[src/rtl/cpu_pkg.sv]
// Shared CPU definitions: ALU operation codes, RV32I opcode/funct constants,
// datapath width default and immediate builders used by decode and alu.
package cpu_pkg;

  localparam int XLEN_DEFAULT = 32;

  typedef enum logic [3:0] {
    ALU_ADD   = 4'd0,
    ALU_SUB   = 4'd1,
    ALU_SLL   = 4'd2,
    ALU_SLT   = 4'd3,
    ALU_SLTU  = 4'd4,
    ALU_XOR   = 4'd5,
    ALU_SRL   = 4'd6,
    ALU_SRA   = 4'd7,
    ALU_OR    = 4'd8,
    ALU_AND   = 4'd9,
    ALU_PASSB = 4'd10
  } alu_op_e;

  localparam logic [6:0] OPC_OP     = 7'b0110011;
  localparam logic [6:0] OPC_OP_IMM = 7'b0010011;
  localparam logic [6:0] OPC_LUI    = 7'b0110111;
  localparam logic [6:0] OPC_AUIPC  = 7'b0010111;

  localparam logic [6:0] F7_BASE = 7'b0000000;
  localparam logic [6:0] F7_ALT  = 7'b0100000;

  localparam logic [2:0] F3_ADD  = 3'b000;
  localparam logic [2:0] F3_SLL  = 3'b001;
  localparam logic [2:0] F3_SLT  = 3'b010;
  localparam logic [2:0] F3_SLTU = 3'b011;
  localparam logic [2:0] F3_XOR  = 3'b100;
  localparam logic [2:0] F3_SR   = 3'b101;
  localparam logic [2:0] F3_OR   = 3'b110;
  localparam logic [2:0] F3_AND  = 3'b111;

  function automatic logic [31:0] imm_i(input logic [31:0] instr);
    return {{20{instr[31]}}, instr[31:20]};
  endfunction

  function automatic logic [31:0] imm_u(input logic [31:0] instr);
    return {instr[31:12], 12'h000};
  endfunction

endpackage

[src/rtl/regfile.sv]
// 32 x XLEN register file: two combinational read ports, one edge-written
// write port, x0 hard-wired to zero, synchronous active-low clear.
module regfile
  import cpu_pkg::*;
#(
  parameter int XLEN = XLEN_DEFAULT
) (
  input  logic            clk,
  input  logic            rst_n,
  input  logic [4:0]      rs1_addr,
  input  logic [4:0]      rs2_addr,
  output logic [XLEN-1:0] rs1_data,
  output logic [XLEN-1:0] rs2_data,
  input  logic            we,
  input  logic [4:0]      wr_addr,
  input  logic [XLEN-1:0] wr_data
);

  logic [XLEN-1:0] regs_r [32];

  // Register array update: clear on reset, otherwise accept writeback
  always_ff @(posedge clk) begin
    if (!rst_n) begin
      for (int i = 0; i < 32; i++) begin
        regs_r[i] <= {XLEN{1'b0}};
      end
    end else if (we && (wr_addr != 5'd0)) begin
      regs_r[wr_addr] <= wr_data;
    end
  end

  // Read port 1 with x0 forced to zero
  always_comb begin
    rs1_data = {XLEN{1'b0}};
    if (rs1_addr != 5'd0) begin
      rs1_data = regs_r[rs1_addr];
    end else begin
      rs1_data = {XLEN{1'b0}};
    end
  end

  // Read port 2 with x0 forced to zero
  always_comb begin
    rs2_data = {XLEN{1'b0}};
    if (rs2_addr != 5'd0) begin
      rs2_data = regs_r[rs2_addr];
    end else begin
      rs2_data = {XLEN{1'b0}};
    end
  end

endmodule

[src/rtl/decode_stage.sv]
// RV32I decode stage: register read, ALU-bundle decode and a single output
// register with valid/ready handshake. Optional same-cycle writeback bypass
// is enabled by defining DECODE_WB_BYPASS_EN.
module decode_stage
  import cpu_pkg::*;
#(
  parameter int          XLEN     = XLEN_DEFAULT,
  parameter logic [31:0] RESET_PC = 32'h0000_0000
) (
  input  logic            clk,
  input  logic            rst_n,
  input  logic            in_valid,
  output logic            in_ready,
  input  logic [31:0]     in_instr,
  input  logic [XLEN-1:0] in_pc,
  input  logic            flush,
  input  logic            wb_we,
  input  logic [4:0]      wb_rd,
  input  logic [XLEN-1:0] wb_data,
  output logic            out_valid,
  input  logic            out_ready,
  output logic [XLEN-1:0] out_a,
  output logic [XLEN-1:0] out_b,
  output logic [3:0]      out_alu_op,
  output logic [4:0]      out_rd,
  output logic            out_rd_we,
  output logic            out_illegal,
  output logic [XLEN-1:0] out_pc
);

  logic [6:0]      opcode_s;
  logic [2:0]      funct3_s;
  logic [6:0]      funct7_s;
  logic [4:0]      rd_s;
  logic [4:0]      rs1_s;
  logic [4:0]      rs2_s;
  logic [4:0]      shamt_s;
  logic [XLEN-1:0] rf_rs1_s;
  logic [XLEN-1:0] rf_rs2_s;
  logic [XLEN-1:0] rs1_val_s;
  logic [XLEN-1:0] rs2_val_s;
  alu_op_e         alu_op_s;
  logic [XLEN-1:0] a_s;
  logic [XLEN-1:0] b_s;
  logic            illegal_s;
  logic            rd_we_s;
  logic            capture_s;

  logic            out_valid_r;
  logic [XLEN-1:0] out_a_r;
  logic [XLEN-1:0] out_b_r;
  logic [3:0]      out_alu_op_r;
  logic [4:0]      out_rd_r;
  logic            out_rd_we_r;
  logic            out_illegal_r;
  logic [XLEN-1:0] out_pc_r;

  assign opcode_s = in_instr[6:0];
  assign rd_s     = in_instr[11:7];
  assign funct3_s = in_instr[14:12];
  assign rs1_s    = in_instr[19:15];
  assign rs2_s    = in_instr[24:20];
  assign shamt_s  = in_instr[24:20];
  assign funct7_s = in_instr[31:25];

  regfile #(.XLEN(XLEN)) u_regfile (
    .clk      (clk),
    .rst_n    (rst_n),
    .rs1_addr (rs1_s),
    .rs2_addr (rs2_s),
    .rs1_data (rf_rs1_s),
    .rs2_data (rf_rs2_s),
    .we       (wb_we),
    .wr_addr  (wb_rd),
    .wr_data  (wb_data)
  );

`ifdef DECODE_WB_BYPASS_EN
  // Operand select: forward a same-cycle writeback to matching sources
  always_comb begin
    rs1_val_s = rf_rs1_s;
    rs2_val_s = rf_rs2_s;
    if (wb_we && (wb_rd != 5'd0) && (wb_rd == rs1_s)) begin
      rs1_val_s = wb_data;
    end else begin
      rs1_val_s = rf_rs1_s;
    end
    if (wb_we && (wb_rd != 5'd0) && (wb_rd == rs2_s)) begin
      rs2_val_s = wb_data;
    end else begin
      rs2_val_s = rf_rs2_s;
    end
  end
`else
  // Without bypass the operands see the pre-write register contents
  assign rs1_val_s = rf_rs1_s;
  assign rs2_val_s = rf_rs2_s;
`endif

  // Instruction decode into ALU operation and operands
  always_comb begin
    alu_op_s  = ALU_ADD;
    a_s       = rs1_val_s;
    b_s       = rs2_val_s;
    illegal_s = 1'b0;
    case (opcode_s)
      OPC_OP: begin
        if (funct7_s == F7_BASE) begin
          case (funct3_s)
            F3_ADD:  alu_op_s = ALU_ADD;
            F3_SLL:  alu_op_s = ALU_SLL;
            F3_SLT:  alu_op_s = ALU_SLT;
            F3_SLTU: alu_op_s = ALU_SLTU;
            F3_XOR:  alu_op_s = ALU_XOR;
            F3_SR:   alu_op_s = ALU_SRL;
            F3_OR:   alu_op_s = ALU_OR;
            F3_AND:  alu_op_s = ALU_AND;
            default: alu_op_s = ALU_ADD;
          endcase
        end else if ((funct7_s == F7_ALT) && (funct3_s == F3_ADD)) begin
          alu_op_s = ALU_SUB;
        end else if ((funct7_s == F7_ALT) && (funct3_s == F3_SR)) begin
          alu_op_s = ALU_SRA;
        end else begin
          illegal_s = 1'b1;
          alu_op_s  = ALU_ADD;
        end
      end
      OPC_OP_IMM: begin
        b_s = imm_i(in_instr);
        case (funct3_s)
          F3_ADD:  alu_op_s = ALU_ADD;
          F3_SLT:  alu_op_s = ALU_SLT;
          F3_SLTU: alu_op_s = ALU_SLTU;
          F3_XOR:  alu_op_s = ALU_XOR;
          F3_OR:   alu_op_s = ALU_OR;
          F3_AND:  alu_op_s = ALU_AND;
          F3_SLL: begin
            // shift immediates carry an unsigned shamt, not the sign-extended imm
            b_s = {{(XLEN-5){1'b0}}, shamt_s};
            if (funct7_s == F7_BASE) begin
              alu_op_s = ALU_SLL;
            end else begin
              illegal_s = 1'b1;
              alu_op_s  = ALU_ADD;
            end
          end
          F3_SR: begin
            b_s = {{(XLEN-5){1'b0}}, shamt_s};
            if (funct7_s == F7_BASE) begin
              alu_op_s = ALU_SRL;
            end else if (funct7_s == F7_ALT) begin
              alu_op_s = ALU_SRA;
            end else begin
              illegal_s = 1'b1;
              alu_op_s  = ALU_ADD;
            end
          end
          default: alu_op_s = ALU_ADD;
        endcase
      end
      OPC_LUI: begin
        alu_op_s = ALU_PASSB;
        a_s      = {XLEN{1'b0}};
        b_s      = imm_u(in_instr);
      end
      OPC_AUIPC: begin
        alu_op_s = ALU_ADD;
        a_s      = in_pc;
        b_s      = imm_u(in_instr);
      end
      default: begin
        illegal_s = 1'b1;
        alu_op_s  = ALU_ADD;
      end
    endcase
  end

  // Writeback request only for legal instructions targeting a real register
  always_comb begin
    rd_we_s = 1'b0;
    if (!illegal_s && (rd_s != 5'd0)) begin
      rd_we_s = 1'b1;
    end else begin
      rd_we_s = 1'b0;
    end
  end

  assign in_ready  = !out_valid_r || out_ready;
  assign capture_s = in_valid && in_ready;

  // Output bundle register; reset wins over flush, flush wins over capture
  always_ff @(posedge clk) begin
    if (!rst_n) begin
      out_valid_r   <= 1'b0;
      out_a_r       <= {XLEN{1'b0}};
      out_b_r       <= {XLEN{1'b0}};
      out_alu_op_r  <= 4'd0;
      out_rd_r      <= 5'd0;
      out_rd_we_r   <= 1'b0;
      out_illegal_r <= 1'b0;
      out_pc_r      <= RESET_PC;
    end else if (flush) begin
      out_valid_r <= 1'b0;
    end else if (capture_s) begin
      out_valid_r   <= 1'b1;
      out_a_r       <= a_s;
      out_b_r       <= b_s;
      out_alu_op_r  <= alu_op_s;
      out_rd_r      <= rd_s;
      out_rd_we_r   <= rd_we_s;
      out_illegal_r <= illegal_s;
      out_pc_r      <= in_pc;
    end else if (out_ready) begin
      out_valid_r <= 1'b0;
    end
  end

  assign out_valid   = out_valid_r;
  assign out_a       = out_a_r;
  assign out_b       = out_b_r;
  assign out_alu_op  = out_alu_op_r;
  assign out_rd      = out_rd_r;
  assign out_rd_we   = out_rd_we_r;
  assign out_illegal = out_illegal_r;
  assign out_pc      = out_pc_r;

endmodule

[config.mk]
export PLATFORM = ihp-sg13g2
export DESIGN_NAME = decode_stage
export DESIGN_NICKNAME = d
export VERILOG_FILES = /design/src/rtl/cpu_pkg.sv /design/src/rtl/regfile.sv /design/src/rtl/decode_stage.sv
export SDC_FILE = /design/constraint.sdc
export NUM_CORES = 2
export LEC_CHECK = 0
export ABC_CLOCK_PERIOD_IN_PS = 3500
export BUFFER_PORTS_ARGS = -buffer_cell sg13g2_buf_2
export CELL_PAD_IN_SITES_DETAIL_PLACEMENT = 0
export CELL_PAD_IN_SITES_GLOBAL_PLACEMENT = 1
export CORE_MARGIN = 25
export CORE_UTILIZATION = 40
export CTS_CLUSTER_SIZE = 4
export DETAILED_ROUTE_END_ITERATION = 16
export HOLD_SLACK_MARGIN = 0.05
export PLACE_DENSITY = 0.76
export SYNTH_ARGS = -nofsm -noshare
export SYNTH_HDL_FRONTEND = slang
export SYNTH_SLANG_ARGS = --single-unit
[constraint.sdc]
create_clock -name clk -period 3.5 [get_ports clk]
set_input_delay 0.35 -clock clk [delete_from_list [all_inputs] [get_ports clk]]
set_output_delay 0.35 -clock clk [all_outputs]
set_load 0.03 [all_outputs]
==> impl_metrics.prom <==
# TYPE chip_impl_metric gauge
chip_impl_metric{name="area_share_of_and_or_nand_nor_cells_after_synthesis",unit="%"} 17.3
chip_impl_metric{name="leakagePower",unit="nW"} 9720
chip_impl_metric{name="drtAntennaViolNets",unit=""} 0
chip_impl_metric{name="clock_skews",unit="ns"} 0.0164
chip_impl_metric{name="clock_path_buffers",unit=""} 4
chip_impl_metric{name="antenna_found_initial",unit=""} 10
chip_impl_metric{name="layout_min_cycle_time",unit="ns"} 2.38
chip_impl_metric{name="port_buffer_count",unit=""} 215
chip_impl_metric{name="synth.yosys.warnings",unit=""} 1
chip_impl_metric{name="tap-cell-count",unit=""} 0
chip_impl_metric{name="path_max_fanout",unit=""} 8
chip_impl_metric{name="top_level_ports",unit=""} 216
chip_impl_metric{name="worstPathBufferInverterCount",unit=""} 4
chip_impl_metric{name="maxClockFrequency",unit="GHz"} 0.420
chip_impl_metric{name="max-cap-violations",unit=""} 0
chip_impl_metric{name="tritoncts_num_sinks",unit=""} 1100
chip_impl_metric{name="drc",unit=""} 0
chip_impl_metric{name="clkLatencyLatePin",unit="ns"} 0.45
chip_impl_metric{name="dr.pass1.iters",unit=""} 5
chip_impl_metric{name="holdWs",unit="ns"} 0.126
chip_impl_metric{name="routed_wirelength",unit="mm"} 366
chip_impl_metric{name="placeableCoreArea",unit="µm²"} 285000
chip_impl_metric{name="die_width",unit="µm"} 585
chip_impl_metric{name="drt-initial-drc-count",unit=""} 4480
chip_impl_metric{name="layout-drive-gt1-share",unit="%"} 8.56
chip_impl_metric{name="finalNonFillerCells",unit=""} 8646
chip_impl_metric{name="tritoncts.num_buffers",unit=""} 356
chip_impl_metric{name="synthDistinctLibCells",unit=""} 35
chip_impl_info{name="synth_top_cells_by_area",value="sg13g2_dfrbpq_1, sg13g2_mux4_1, sg13g2_nand2_1"} 1
chip_impl_metric{name="power.density",unit="nW/µm²"} 292
chip_impl_metric{name="hold_violation_total_from_the_final_report",unit=""} 0
chip_impl_metric{name="area_growth",unit="%"} 26.3
chip_impl_metric{name="clock_network_fraction_of_total_power",unit="%"} 53.4
chip_impl_metric{name="synth_compound_gate_area_share",unit="%"} 12.5
chip_impl_metric{name="track_usage",unit="%"} 13.3
chip_impl_metric{name="power_switching",unit="mW"} 7.42
chip_impl_metric{name="rows",unit=""} 141
chip_impl_metric{name="synth.cell_area",unit="µm²"} 115000
chip_impl_info{name="cp-startpoint",value="rst_n"} 1
chip_impl_info{name="criticalPathCategory",value="in -> reg"} 1
chip_impl_metric{name="seq_cells_post_synth",unit=""} 1100
chip_impl_info{name="violations",value="fanout limit"} 1
chip_impl_metric{name="multiplexer_share_of_the_synthesized_area",unit="%"} 16.9
chip_impl_info{name="critical_path.endpoint_type",value="flip-flop"} 1
chip_impl_metric{name="first_global_vias",unit=""} 55630
chip_impl_metric{name="seq_area",unit="µm²"} 53900
chip_impl_info{name="synthDominantAreaCellType",value="sg13g2_dfrbpq_1"} 1
chip_impl_metric{name="detailroute.wirelength.metal3",unit="mm"} 176
chip_impl_metric{name="final.setup.tns",unit="ns"} 0
chip_impl_metric{name="synthXorXnorAreaFrac",unit="%"} 0
chip_impl_info{name="yosys.cell_count.top_type",value="sg13g2_nand2_1"} 1
chip_impl_metric{name="drt-vias-per-instance",unit=""} 6.64
chip_impl_metric{name="fillerInstances",unit=""} 15752
chip_impl_metric{name="yosysSeqAreaShare",unit="%"} 47.1
chip_impl_metric{name="route.detailed.wl_per_inst",unit="µm"} 42.3
chip_impl_info{name="cts_tree",value="built"} 1
chip_impl_metric{name="final_net_count",unit=""} 8705
chip_impl_info{name="hold_path_class",value="in -> reg"} 1
chip_impl_metric{name="initial_utilization",unit="%"} 40.2
chip_impl_metric{name="power.share.switching",unit="%"} 17.6
chip_impl_info{name="r2r_start",value="out_valid$_SDFFE_PP0P_"} 1
chip_impl_info{name="run_status",value="finished, violations left"} 1
chip_impl_metric{name="number_of_placed_instances_taps_included",unit=""} 8194
chip_impl_metric{name="detailedPlacementHpwl",unit="mm"} 288
chip_impl_metric{name="clk_transition_reported_paths",unit="ns"} 0.02
chip_impl_metric{name="multi_input_area",unit="µm²"} 53500
chip_impl_info{name="dominant_combinational_cell_family_by_area_after_synthesis",value="simple AND/OR/NAND/NOR gates"} 1
chip_impl_info{name="timing.critical_path.max_delay_family",value="simple AND/OR/NAND/NOR gates"} 1
chip_impl_metric{name="slew_headroom",unit="%"} 54.9
chip_impl_metric{name="post_synthesis_cell_count",unit=""} 6595
chip_impl_metric{name="cts_htree_levels",unit=""} 6
chip_impl_info{name="critical_path.cell_chain",value="buf_2 > inv_1 > nor3_1 > nand2_1 > nor2_1 > buf_4 > buf_2 > nand2_1 > o21ai_1"} 1
chip_impl_info{name="rsz_0062_raised_after_global_routing",value="false"} 1
chip_impl_metric{name="grt_overflow_total",unit=""} 0
chip_impl_metric{name="crit_path_arrival_time",unit="ns"} 2.70
chip_impl_metric{name="cp_slowest_stage_delay",unit="ns"} 0.92
chip_impl_metric{name="dieHeight",unit="µm"} 585
chip_impl_metric{name="gpl.final_weighted_congestion",unit=""} 0.614
chip_impl_metric{name="die_outline_area",unit="µm²"} 342000
chip_impl_info{name="critPathSlowestCell",value="sg13g2_nor2_1"} 1
chip_impl_metric{name="yosysTopAreaCellShare",unit="%"} 47.1
chip_impl_metric{name="metal4_wire_length",unit="mm"} 21.5
chip_impl_metric{name="syn_avg_cell_area",unit="µm²"} 17.4
chip_impl_metric{name="power.ir.vdd_worst",unit="mV"} 14.2
chip_impl_info{name="clock_tree.root_cell",value="sg13g2_buf_16"} 1
chip_impl_metric{name="vias",unit=""} 57392
chip_impl_info{name="worstHoldStart",value="wb_data[10]"} 1
chip_impl_info{name="synth_commonest_cells",value="sg13g2_nand2_1, sg13g2_o21ai_1, sg13g2_dfrbpq_1"} 1
chip_impl_metric{name="worstMarginPinSlew",unit="ns"} 1.13
chip_impl_info{name="ys.flop_type",value="sg13g2_dfrbpq_1"} 1
chip_impl_metric{name="route.layer.metal2.wl",unit="mm"} 164
chip_impl_metric{name="power.sequential.fraction",unit="%"} 41.1
chip_impl_metric{name="post-route-period-util",unit="%"} 68.1
chip_impl_metric{name="drv_fanout",unit=""} 1
chip_impl_metric{name="grt_start_max_net_pins",unit=""} 17
chip_impl_metric{name="grt_first_pass_wirelength",unit="mm"} 504
chip_impl_metric{name="setup_viol_count_final",unit=""} 0
chip_impl_info{name="worst_setup_path_start_kind",value="input pin"} 1
chip_impl_metric{name="power.combinational.fraction",unit="%"} 5.5
chip_impl_metric{name="report.final.slew_viol_count",unit=""} 0
chip_impl_metric{name="worst-endpoint-required",unit="ns"} 3.82
chip_impl_metric{name="intPower",unit="mW"} 34.8
## state kept, by name, summed over array words and instances, names as in the netlist
name	flops
out_pc	32
out_rd_we	1
u_regfile.regs_r	992
out_b	32
out_alu_op	4
out_valid	1
out_illegal	1
out_rd	5
out_a	32
## worst reg2reg max path: stages (launching register included)
cell	delay [ns]
sg13g2_dfrbpq_1	0.18
sg13g2_nand2b_1	0.15
sg13g2_nand2_1	0.21
sg13g2_nor2_1	0.18
sg13g2_nor2_1	0.62
sg13g2_buf_1	0.37
sg13g2_nand2_1	0.22
sg13g2_o21ai_1	0.07
## worst paths after layout
check                                           end  slack, ns  depth (start not counted)
max           u_regfile.regs_r[22][0]$_SDFFCE_PN0P_       1.12                          9
min          u_regfile.regs_r[20][10]$_SDFFCE_PN0P_       0.13                          3
max reg2reg                   out_a[2]$_SDFFE_PN0P_       1.38                          7
min reg2reg                 out_pc[17]$_SDFFE_PN0P_       0.30                          2
## cells in the final DEF (no fill, tap or decap), drive strengths merged
cell / count
or3: 12
tiehi: 1100
and3: 1
buf: 1645
inv: 82
or4: 6
nand2: 2033
antennanp: 5
dlygate4sd3: 46
mux4: 450
nand2b: 103
nand4: 14
a221oi: 91
dfrbpq: 1100
nor2: 155
nand3b: 7
mux2: 123
a21o: 22
nor3: 39
a21oi: 116
and4: 2
a22oi: 70
o21ai: 1201
or2: 36
nor4: 30
and2: 21
nor2b: 40
nand3: 96
## through the flow
stage | utilization (%) | setup slack [ns] | cell area, µm² | power, mW
after floorplan | - | 1.89 | 122000 | 18.9
after global placement | 44.1 | 0.693 | 126000 | 19.7
after detailed placement | 44.1 | 0.687 | 126000 | 19.7
after CTS | 50.8 | 1.24 | 145000 | 42.0
after global routing | 50.8 | 1.13 | 145000 | 42.9
final | 50.8 | 1.12 | 145000 | 42.2
## power groups by stage
stage                     sequential [mW]  clock, mW  combinational, mW
final                                17.4       22.5               2.33
after global routing                 17.4       23.0               2.45
after global placement               17.5          0               2.21
after floorplan                      17.5          0               1.46
after detailed placement             17.5          0               2.22
after CTS                            17.4       22.4               2.27
## cell type report
cell class                 instances  share of cell area [%]
sequential                      1100                    37.3
multi-input combinational       4668                    37.0
clock buffer                     401                    12.6
timing repair buffer            1290                    7.32
tie                             1100                    5.52
inverter                          82                   0.309
antenna                            5                  0.0188
## logic make-up after synthesis
logic type,Yosys count
compound gates,1500
buf+inv,826
flops,1100
mux,573
other cells,1
simple gates,2595
## routing by layer
metal / track usage (%) / part of all wire, %
Metal5: 0.435 / 1.2
Metal4: 0.847 / 5.9
Metal3: 23.4 / 48
Metal2: 29.0 / 45
## what timing repair did
action / in CTS / in global routing
gates resized for setup: 0 / 0
hold buffers: 46 / 0
setup buffers: 0 / 0
endpoints found under the hold margin: 81 / 0
Note: power is estimated with default switching activity, not from simulation.
